File: src/rtl/fir_mac_serial_pkg.sv
// fir_mac_serial_pkg
//   Shared definitions for the serial FIR MAC core: FSM state encoding,
//   default widths and the output saturation helper.
package fir_mac_serial_pkg;

  localparam int unsigned DEF_COUNTER_BITS   = 6;
  localparam int unsigned DEF_NUMBER_OF_TAPS = 64;
  localparam int unsigned DEF_COEFF_BITS     = 16;
  localparam int unsigned DEF_DATA_BITS      = 16;
  localparam int unsigned DEF_ACC_BITS       = DEF_DATA_BITS + DEF_COEFF_BITS + DEF_COUNTER_BITS;

  // Working width of the saturation helper; callers sign-extend into it.
  localparam int unsigned SAT_W = 64;

  typedef enum logic {
    ST_IDLE = 1'b0,
    ST_MAC  = 1'b1
  } state_t;

  // Clamp a signed value to the range of a signed 'bits'-wide integer.
  // The result is still SAT_W wide; the caller truncates to 'bits'.
  function automatic logic signed [SAT_W-1:0] saturate(
    input logic signed [SAT_W-1:0] value,
    input int unsigned             bits
  );
    logic [SAT_W-1:0]        ones;
    logic signed [SAT_W-1:0] max_v;
    logic signed [SAT_W-1:0] min_v;
    ones  = '1;
    max_v = $signed(ones >> (SAT_W - bits + 1));
    min_v = ~max_v;
    if (value > max_v)      return max_v;
    else if (value < min_v) return min_v;
    else                    return value;
  endfunction

endpackage

File: src/rtl/fir_mac_serial_sample_history_ram.sv
// sample_history_ram
//   Circular sample history for the FIR core: DEPTH x DATA_BITS register
//   array, one synchronous write port, one combinational read port, and an
//   asynchronous clear of every entry.
// Ports:
//   clk, rst_n   clock / asynchronous active-low clear
//   wr_en        write wr_data at wr_addr on the rising edge
//   wr_addr      write index
//   wr_data      sample to store
//   rd_addr      read index
//   rd_data      combinational read of entry rd_addr
module sample_history_ram
  import fir_mac_serial_pkg::*;
#(
  parameter int unsigned ADDR_BITS = DEF_COUNTER_BITS,
  parameter int unsigned DEPTH     = DEF_NUMBER_OF_TAPS,
  parameter int unsigned DATA_BITS = DEF_DATA_BITS
) (
  input  logic                        clk,
  input  logic                        rst_n,
  input  logic                        wr_en,
  input  logic [ADDR_BITS-1:0]        wr_addr,
  input  logic signed [DATA_BITS-1:0] wr_data,
  input  logic [ADDR_BITS-1:0]        rd_addr,
  output logic signed [DATA_BITS-1:0] rd_data
);

  logic signed [DATA_BITS-1:0] mem [DEPTH];

  always_ff @(posedge clk or negedge rst_n) begin
    if (!rst_n) begin
      for (int unsigned i = 0; i < DEPTH; i++) begin
        mem[i] <= '0;
      end
    end else if (wr_en) begin
      mem[wr_addr] <= wr_data;
    end
  end

  assign rd_data = mem[rd_addr];

endmodule

File: src/rtl/fir_mac_serial.sv
// fir_mac_serial
//   Time-multiplexed FIR multiply-accumulate core. Each accepted sample is
//   written into a circular history and then NUMBER_OF_TAPS MAC cycles sweep
//   the taps, newest sample against coefficient 0. The result is shifted back
//   from Q1.(COEFF_BITS-1), saturated to DATA_BITS and presented with a
//   one-cycle out_valid pulse.
// Ports:
//   clk, rst_n     clock / asynchronous active-low reset
//   in_valid       input sample offered
//   in_sample      signed input sample
//   in_ready       high while idle; sample accepted on in_valid && in_ready
//   current_count  tap index driven to the external coefficient mux
//   coeff          signed coefficient for current_count (same-cycle return)
//   out_valid      one-cycle pulse when out_sample updates
//   out_sample     signed filtered sample, held until the next result
//   busy           high during a MAC sweep
module fir_mac_serial
  import fir_mac_serial_pkg::*;
#(
  parameter int unsigned COUNTER_BITS   = DEF_COUNTER_BITS,
  parameter int unsigned NUMBER_OF_TAPS = DEF_NUMBER_OF_TAPS,
  parameter int unsigned COEFF_BITS     = DEF_COEFF_BITS,
  parameter int unsigned DATA_BITS      = DEF_DATA_BITS,
  parameter int unsigned ACC_BITS       = DATA_BITS + COEFF_BITS + COUNTER_BITS
) (
  input  logic                         clk,
  input  logic                         rst_n,
  input  logic                         in_valid,
  input  logic signed [DATA_BITS-1:0]  in_sample,
  output logic                         in_ready,
  output logic [COUNTER_BITS-1:0]      current_count,
  input  logic signed [COEFF_BITS-1:0] coeff,
  output logic                         out_valid,
  output logic signed [DATA_BITS-1:0]  out_sample,
  output logic                         busy
);

  localparam int unsigned PROD_BITS = DATA_BITS + COEFF_BITS;

  state_t state;
  state_t state_next;

  logic [COUNTER_BITS-1:0]       count;
  logic [COUNTER_BITS-1:0]       wr_ptr;
  logic [COUNTER_BITS-1:0]       base;
  logic [COUNTER_BITS-1:0]       rd_addr;
  logic signed [DATA_BITS-1:0]   hist_rd;
  logic signed [PROD_BITS-1:0]   prod;
  logic signed [ACC_BITS-1:0]    prod_ext;
  logic signed [ACC_BITS-1:0]    acc;
  logic signed [ACC_BITS-1:0]    acc_sum;
  logic signed [ACC_BITS-1:0]    shifted;
  logic signed [SAT_W-1:0]       sat_in;
  logic signed [DATA_BITS-1:0]   out_next;
  logic                          accept;
  logic                          last_tap;

  assign accept   = in_valid && (state == ST_IDLE);
  assign last_tap = (count == COUNTER_BITS'(NUMBER_OF_TAPS - 1));

  // Tap k pairs coefficient k with the sample k steps older than the newest;
  // the subtraction wraps naturally because the history depth is 2**COUNTER_BITS.
  assign rd_addr = base - count;

  sample_history_ram #(
    .ADDR_BITS (COUNTER_BITS),
    .DEPTH     (NUMBER_OF_TAPS),
    .DATA_BITS (DATA_BITS)
  ) u_hist (
    .clk     (clk),
    .rst_n   (rst_n),
    .wr_en   (accept),
    .wr_addr (wr_ptr),
    .wr_data (in_sample),
    .rd_addr (rd_addr),
    .rd_data (hist_rd)
  );

  assign prod     = coeff * hist_rd;
  assign prod_ext = $signed({{(ACC_BITS - PROD_BITS){prod[PROD_BITS-1]}}, prod});
  assign acc_sum  = acc + prod_ext;

  // Final tap folds its product in combinationally so the result registers
  // on the same edge that ends the sweep.
  assign shifted  = acc_sum >>> (COEFF_BITS - 1);
  assign sat_in   = $signed({{(SAT_W - ACC_BITS){shifted[ACC_BITS-1]}}, shifted});
  assign out_next = DATA_BITS'(saturate(sat_in, DATA_BITS));

  always_ff @(posedge clk or negedge rst_n) begin
    if (!rst_n) begin
      state <= ST_IDLE;
    end else begin
      state <= state_next;
    end
  end

  always_comb begin
    state_next    = state;
    in_ready      = 1'b0;
    busy          = 1'b0;
    current_count = '0;
    case (state)
      ST_IDLE: begin
        in_ready = 1'b1;
        if (accept) state_next = ST_MAC;
      end
      ST_MAC: begin
        busy          = 1'b1;
        current_count = count;
        if (last_tap) state_next = ST_IDLE;
      end
      default: state_next = ST_IDLE;
    endcase
  end

  always_ff @(posedge clk or negedge rst_n) begin
    if (!rst_n) begin
      wr_ptr     <= '0;
      base       <= '0;
      count      <= '0;
      acc        <= '0;
      out_valid  <= 1'b0;
      out_sample <= '0;
    end else begin
      out_valid <= 1'b0;
      if (accept) begin
        base   <= wr_ptr;
        wr_ptr <= wr_ptr + 1'b1;
        acc    <= '0;
        count  <= '0;
      end else if (state == ST_MAC) begin
        acc   <= acc_sum;
        count <= count + 1'b1;
        if (last_tap) begin
          out_sample <= out_next;
          out_valid  <= 1'b1;
        end
      end
    end
  end

endmodule
File: config.mk
export PLATFORM = ihp-sg13g2
export DESIGN_NAME = fir_mac_serial
export DESIGN_NICKNAME = d
export VERILOG_FILES = /design/src/rtl/fir_mac_serial_pkg.sv /design/src/rtl/fir_mac_serial_sample_history_ram.sv /design/src/rtl/fir_mac_serial.sv
export SDC_FILE = /design/constraint.sdc
export NUM_CORES = 2
export LEC_CHECK = 0
export CORE_MARGIN = 24
export CORE_UTILIZATION = 65
export DETAILED_ROUTE_END_ITERATION = 10
export DONT_BUFFER_PORTS = 1
export PLACE_DENSITY = 0.83
export SETUP_SLACK_MARGIN = 0.4
export SYNTH_ARGS = -nofsm -noshare
export SYNTH_HDL_FRONTEND = slang
export SYNTH_SLANG_ARGS = --single-unit
File: constraint.sdc
create_clock -name clk -period 10.8 [get_ports clk]
set_clock_uncertainty 0.05 [all_clocks]
set_input_delay 0 -clock clk [delete_from_list [all_inputs] [get_ports clk]]
set_output_delay 0 -clock clk [all_outputs]
set_load 0.02 [all_outputs]
# ---- After elaboration in Yosys (flattened, before gate mapping)
# Index checks and enable logic that the tools add are counted.
dict set report op_classes {
  n_eq_ne 1
  order_cmp 5
  n_mul 1
  muxes 21
  n_bitwise 4
  reduce_logical 4
  addsub 4
}
# op n
set op_table {}
lappend op_table {{1024-bit bitwise mux} 1}
lappend op_table {{16-bit binary-select mux with 6-bit select} 1}
lappend op_table {{16-bit demux with 6-bit select} 1}
lappend op_table {{16-bit two-way mux} 5}
lappend op_table {{38-bit two-way mux} 2}
lappend op_table {{38-bit by 32-bit adder with 38-bit output} 1}
lappend op_table {{16-bit by 16-bit multiplier with 32-bit output} 1}
lappend op_table {{23-bit by 16-bit > comparator with 1-bit output (second input constant)} 1}
lappend op_table {{23-bit by 16-bit less-than comparator with 1-bit output (second input constant)} 1}
lappend op_table {{6-bit two-way mux} 3}
lappend op_table {{7-bit greater-or-equal comparator (second input constant)} 2}
lappend op_table {{6-bit inverter with 7-bit output} 2}
lappend op_table {{6-bit by 1-bit adder with 6-bit output (second input constant)} 2}
lappend op_table {{7-bit by 1-bit less-than comparator with 1-bit output (second input constant)} 1}
lappend op_table {{1-bit two-way mux} 7}
lappend op_table {{6-bit equality test (second input constant)} 1}
lappend op_table {{6-bit subtractor} 1}
lappend op_table {{3-bit AND reduction} 1}
lappend op_table {{1-bit logical AND} 2}
lappend op_table {{1-bit inverter} 2}
lappend op_table {{1-bit case mux with 2 select lines} 1}
lappend op_table {{2-bit nonzero test} 1}
dict set report word_totals {
  inputBits 35
  word_cells 111
  reg_bits 1098
}

# ---- Depth between registers and ports, before layout
dict set report depth {
  depth_word 10
  mapped_depth 61
  ltp_nobuf 38
}

# ---- Hierarchy
# From an unflattened synthesis, not the netlist that was laid out.
dict set report hier_totals {
  cells_unflattened 6550
  area_unflattened_um2 127607.1
}
# module area_each_um2 instances seq_area_each_um2 cells_per_inst
set modules_own_cells {}
lappend modules_own_cells {sample_history_ram 88521.9 1 50164.5 3015}
lappend modules_own_cells {fir_mac_serial 39085.3 1 3625.2 3535}

# ---- Worst setup path before layout
# OpenSTA, ideal clock, no wires.
dict set report synth_path {
  path_type {register to register}
  startpoint {reg count[1]}
  endpoint {reg out_sample[9]}
  path_stages_with_launch 57
  period_less_slack_ps 6090
  arrival_ps 5919
  setup_ps 121
  slack_ps 4710
  path_cell_list {dfrbpq_1 > buf_8 > buf_16 > xor2_1 > buf_8 > buf_8 > buf_16 > buf_16 > buf_4 > mux4_1 > mux4_1 > mux2_1 > mux4_1 > buf_8 > and2_1 > buf_1 > xnor2_1 > xnor2_1 > [21 not listed] > o21ai_1 > buf_2 > a21oi_2 > o21ai_1 > a21oi_2 > or3_1 > buf_4 > a21oi_2 > nor3_1 > or3_1 > and3_1 > or3_1 > buf_2 > nor4_2 > buf_4 > buf_8 > o21ai_1 > a21oi_2}
}
dict set report synth_between {
  elab_chain_len 10
  elab_cells_between_ends 13
  classes_between {add/sub: 2; mul: 1; order compare: 2; eq/ne: 1; mux: 5; bitwise: 1; reduce/logical: 1}
}
# item line
set synth_lines {}
lappend synth_lines {{from (decl)} fir_mac_serial.sv:43} ;# logic [COUNTER_BITS-1:0] count;
lappend synth_lines {{from (signal assigned)} fir_mac_serial.sv:133} ;# count <= count + 1'b1;
lappend synth_lines {{6-bit subtractor} fir_mac_serial.sv:63} ;# assign rd_addr = base - count;
lappend synth_lines {{6-bit inverter with 7-bit output (implied by the code)} fir_mac_serial_sample_history_ram.sv:40} ;# assign rd_data = mem[rd_addr];
lappend synth_lines {{16-bit binary-select mux with 6-bit select} fir_mac_serial_sample_history_ram.sv:40}
lappend synth_lines {{16-bit two-way mux (implied by the code) (2 in a row)} fir_mac_serial_sample_history_ram.sv:40}
lappend synth_lines {{16-bit by 16-bit multiplier with 32-bit output} fir_mac_serial.sv:79} ;# assign prod = coeff * hist_rd;
lappend synth_lines {{38-bit by 32-bit adder with 38-bit output} fir_mac_serial.sv:81} ;# assign acc_sum = acc + prod_ext;
lappend synth_lines {{23-bit by 16-bit less-than comparator with 1-bit output} fir_mac_serial_pkg.sv:33} ;# else if (value < min_v) return min_v;
lappend synth_lines {{16-bit two-way mux} fir_mac_serial_pkg.sv:33}
lappend synth_lines {{16-bit two-way mux} fir_mac_serial_pkg.sv:32} ;# if (value > max_v) return max_v;
lappend synth_lines {{to (signal assigned)} fir_mac_serial.sv:135} ;# out_sample <= out_next;
lappend synth_lines {{to (decl)} fir_mac_serial.sv:34} ;# output logic signed [DATA_BITS-1:0] out_sample,
# Parallel ways exist; a longest one is shown, timed or not. The select of a mux whose other input is x is not followed.
# A chain may end at the register's enable or synchronous reset.

# ---- Worst setup path in the final report
dict set report layout_path {
  startpoint {reg count[1]}
  endpoint {reg out_sample[0]}
}
# Same word-level chain as after synthesis.

==> summary.md <==
| Metric | Value |
|---|---|
| Critical path arrival | `about 10000 ps` |
| Residual DRC | `0` |
| Yosys cell types | `40` |
| Initial antenna violation count | `4` |
| Post-synth top area cell | `dfrbpq_1` |
| Nets | `between 8,000 and 9,000` |
| Post-route ant nets | `0` |
| Row count | `124` |
| Warnings, synthesis | `1` |
| Critical path type | `register to register` |
| Top cells by count, synth | `1,230 x mux2_1, 1,098 x dfrbpq_1, 663 x buf_1, 551 x nand2_1, 550 x o21ai_1` |
| Vias in the first global route | `between 60,000 and 70,000` |
| Unrepaired setup endpoints after global routing | `false` |
| Count of final hold-check violations | `0` |
| Worst R2R Start | `count[1]` |
| Top cell type's share of synthesized area | `37.22%` |
| Vias | `68,733` |
| Post-CTS setup buffers | `0` |
| Port bufs | `0` |
| Die height | `519.5 microns` |
| RD Place Congestion | `0.5464` |
| H-Tree Depth | `5` |
| Vias per cell | `between 8 and 9` |
| Placed Cells | `7,985` |
| DR pass1 iterations | `6` |
| Post-Syn Instances | `8,285` |
| I/O Pins | `60` |
| Hold/Removal Path Class | `input port to async pin` |
| Layout area overhead | `3.022%` |
| Crit path max-delay cell type | `xor2_1` |
| Worst endpoint required time | `around 11,000 ps` |
| Share of layout cells above drive strength 1 | `3.126%` |
| Setup crit start | `count[1]` |
| Setup crit end kind | `register` |
| Failing checks | `fanout limit` |
| Starting Density | `between 60 and 70%` |
| 1st-iter DRT viols | `roughly 6,900` |
| Period utilization | `88.70%` |
| Register area share after synthesis | `between 30% and 40%` |
| First-pass GRT wire length | `503,100 microns` |
| Synth Net Count | `8,320` |
| Fmax | `104.4 MHz` |
| Global route overflow | `0` |
| Tot GR Track Use | `15.74%` |
| Rel. slew slack | `54.09%` |
| Metal4 WL | `46,480 microns` |
| Crit path top cell by count | `buf_1` |
| Layout Cells excl Fill | `8,418` |
| Die Area | `about 270,000 sq um` |
| Status | `complete, but fails checks` |
| Worst slew pin tran | `about 1200 ps` |
| Final Max Tran Viols | `0` |
| Clock latency on the worst-skew pair | `roughly 440 ps` |
| Metal2 WL | `around 160,000 microns` |
| Final WL | `359,000 microns` |
| Final instance area | `148,900 sq um` |
| Largest net degree at the start of global routing | `65` |
| Post-DP Area | `approximately 140,000 sq um` |
| Primary FF master, synth | `dfrbpq_1` |
| Tapcells | `0` |
| Most frequent cell after synthesis | `mux2_1` |
| Wire per inst | `between 40 and 50 microns` |
| Metal3 wire len | `149,500 microns` |
| Reg clk slew, reported paths | `roughly 30 ps` |
| CTS root buf | `buf_16` |
| Clock buffer depth | `4` |
| Final Critical Period | `9579 ps` |
| Final setup viols | `0` |
| Core Region | `220,900 sq um` |
| CTS tree | `built` |
| Synth Register Bits | `1,098` |
| Fillers | `9,295` |
| Die Width | `519.5 microns` |
| Crit path max fanout | `8` |
| CP peak stage delay | `770 ps` |
| Synth top area cells | `dfrbpq_1 37%, mux2_1 15%, mux4_1 7.8%` |
| Clock buffer count from CTS | `187` |
| DP HPWL | `242,900 microns` |
| MaxCap Viol Count | `0` |
| Mapped Area | `144,500 sq um` |
| Setup TNS | `0 ps` |
| Sink Count | `1,098` |
| Startpoint Class | `register` |
| Max-fanout violation count | `1` |
| Syn avg cell area | `17.44 sq um` |
[layer usage]
layer	vias to the layer above	GRT usage [%]	share of wire (%)
Metal4	186	3.021	13
Metal5	-	0.1528	0.56
Metal1	30284	-	-
Metal2	33222	38.05	45
Metal3	5041	23.40	42
[kinds of logic after synthesis]
family                    share of synthesized area, %
and+or+nand+nor                                  13.47
DFF                                              37.22
xor gates and xnor gates                         6.268
AOI/OAI and AO/OA                                10.31
buffers and inverters                            9.515
muxes                                            23.22
[worst max-delay path: cells and delay by family (launching register included)]
family	cells	cell delay (ps)
simple gates	9	1920
compound gates	16	2740
xor+xnor	6	2000
buf+inv	7	1820
flops	1	210
mux	4	710
[worst paths after layout]
kind | endpoint | slack (ps) | cells after the start
worst max-delay path | out_sample[0] | 1220 | 42
worst min register to register | u_hist.mem[653] | 260 | 2
min in group clk | acc[2] | 100 | 6
max in group asynchronous | acc[18] | 8160 | 11
worst max register to register | out_sample[0] | 1220 | 42
worst min-delay path | u_hist.mem[426] | 100 | 2
[through the flow]
step / hold slack, ps / setup slack, ps / util (%)
final: 97.36 / 1221 / 67.39
after global routing: 25.95 / 847.4 / 67.29
after floorplan: 47.01 / 4710 / -
after global placement: 116.7 / 1932 / 62.52
after CTS: 0.7596 / 1569 / 66.72
after detailed placement: 103.7 / 1592 / 62.52
[layout make-up]
type                       instances  area (sq um)  share of cell area (%)
sequential                      1098         53790                   36.13
clock inverter                     3         21.77                 0.01462
inverter                         256          1395                  0.9372
timing repair buffer            1013          7557                   5.076
clock buffer                     197          8936                   6.002
multi-input combinational       5813         76980                   51.70
antenna                           38         206.8                  0.1389
[placed cells by master (no fill, tap or decap), drive strengths merged, types with 88 or more instances in the layout]
| cell type | Yosys | routed |
|---|---|---|
| nand3b | 96 | 96 |
| nand2b | 124 | 124 |
| mux4 | 295 | 295 |
| nand2 | 562 | 562 |
| inv | 256 | 259 |
| nor2b | 88 | 88 |
| buf | 1118 | 1190 |
| a22oi | 166 | 166 |
| nor2 | 542 | 542 |
| and2 | 153 | 153 |
| nor3 | 124 | 124 |
| a221oi | 160 | 160 |
| o21ai | 550 | 550 |
| a21o | 128 | 128 |
| xor2 | 165 | 165 |
| xnor2 | 459 | 459 |
| nand3 | 171 | 171 |
| or2 | 94 | 94 |
| mux2 | 1230 | 1230 |
| a21oi | 442 | 442 |
| nand4 | 95 | 95 |
| dfrbpq | 1098 | 1098 |
[state kept, by name (all words and copies together) (netlist names)]
signal / cells
out_valid: 1
out_sample: 16
count: 6
u_hist.mem: 1024
wr_ptr: 6
base: 6
state: 1
acc: 38
[timing repair]
action	4_1_cts	5_1_grt
hold buffers	20	0
endpoints found under the hold margin	1058	0
gates resized for setup	0	0
Power is left out: the tool's default activity adds up to more than one toggle a clock period on the data nets, which glitch-free logic cannot reach.
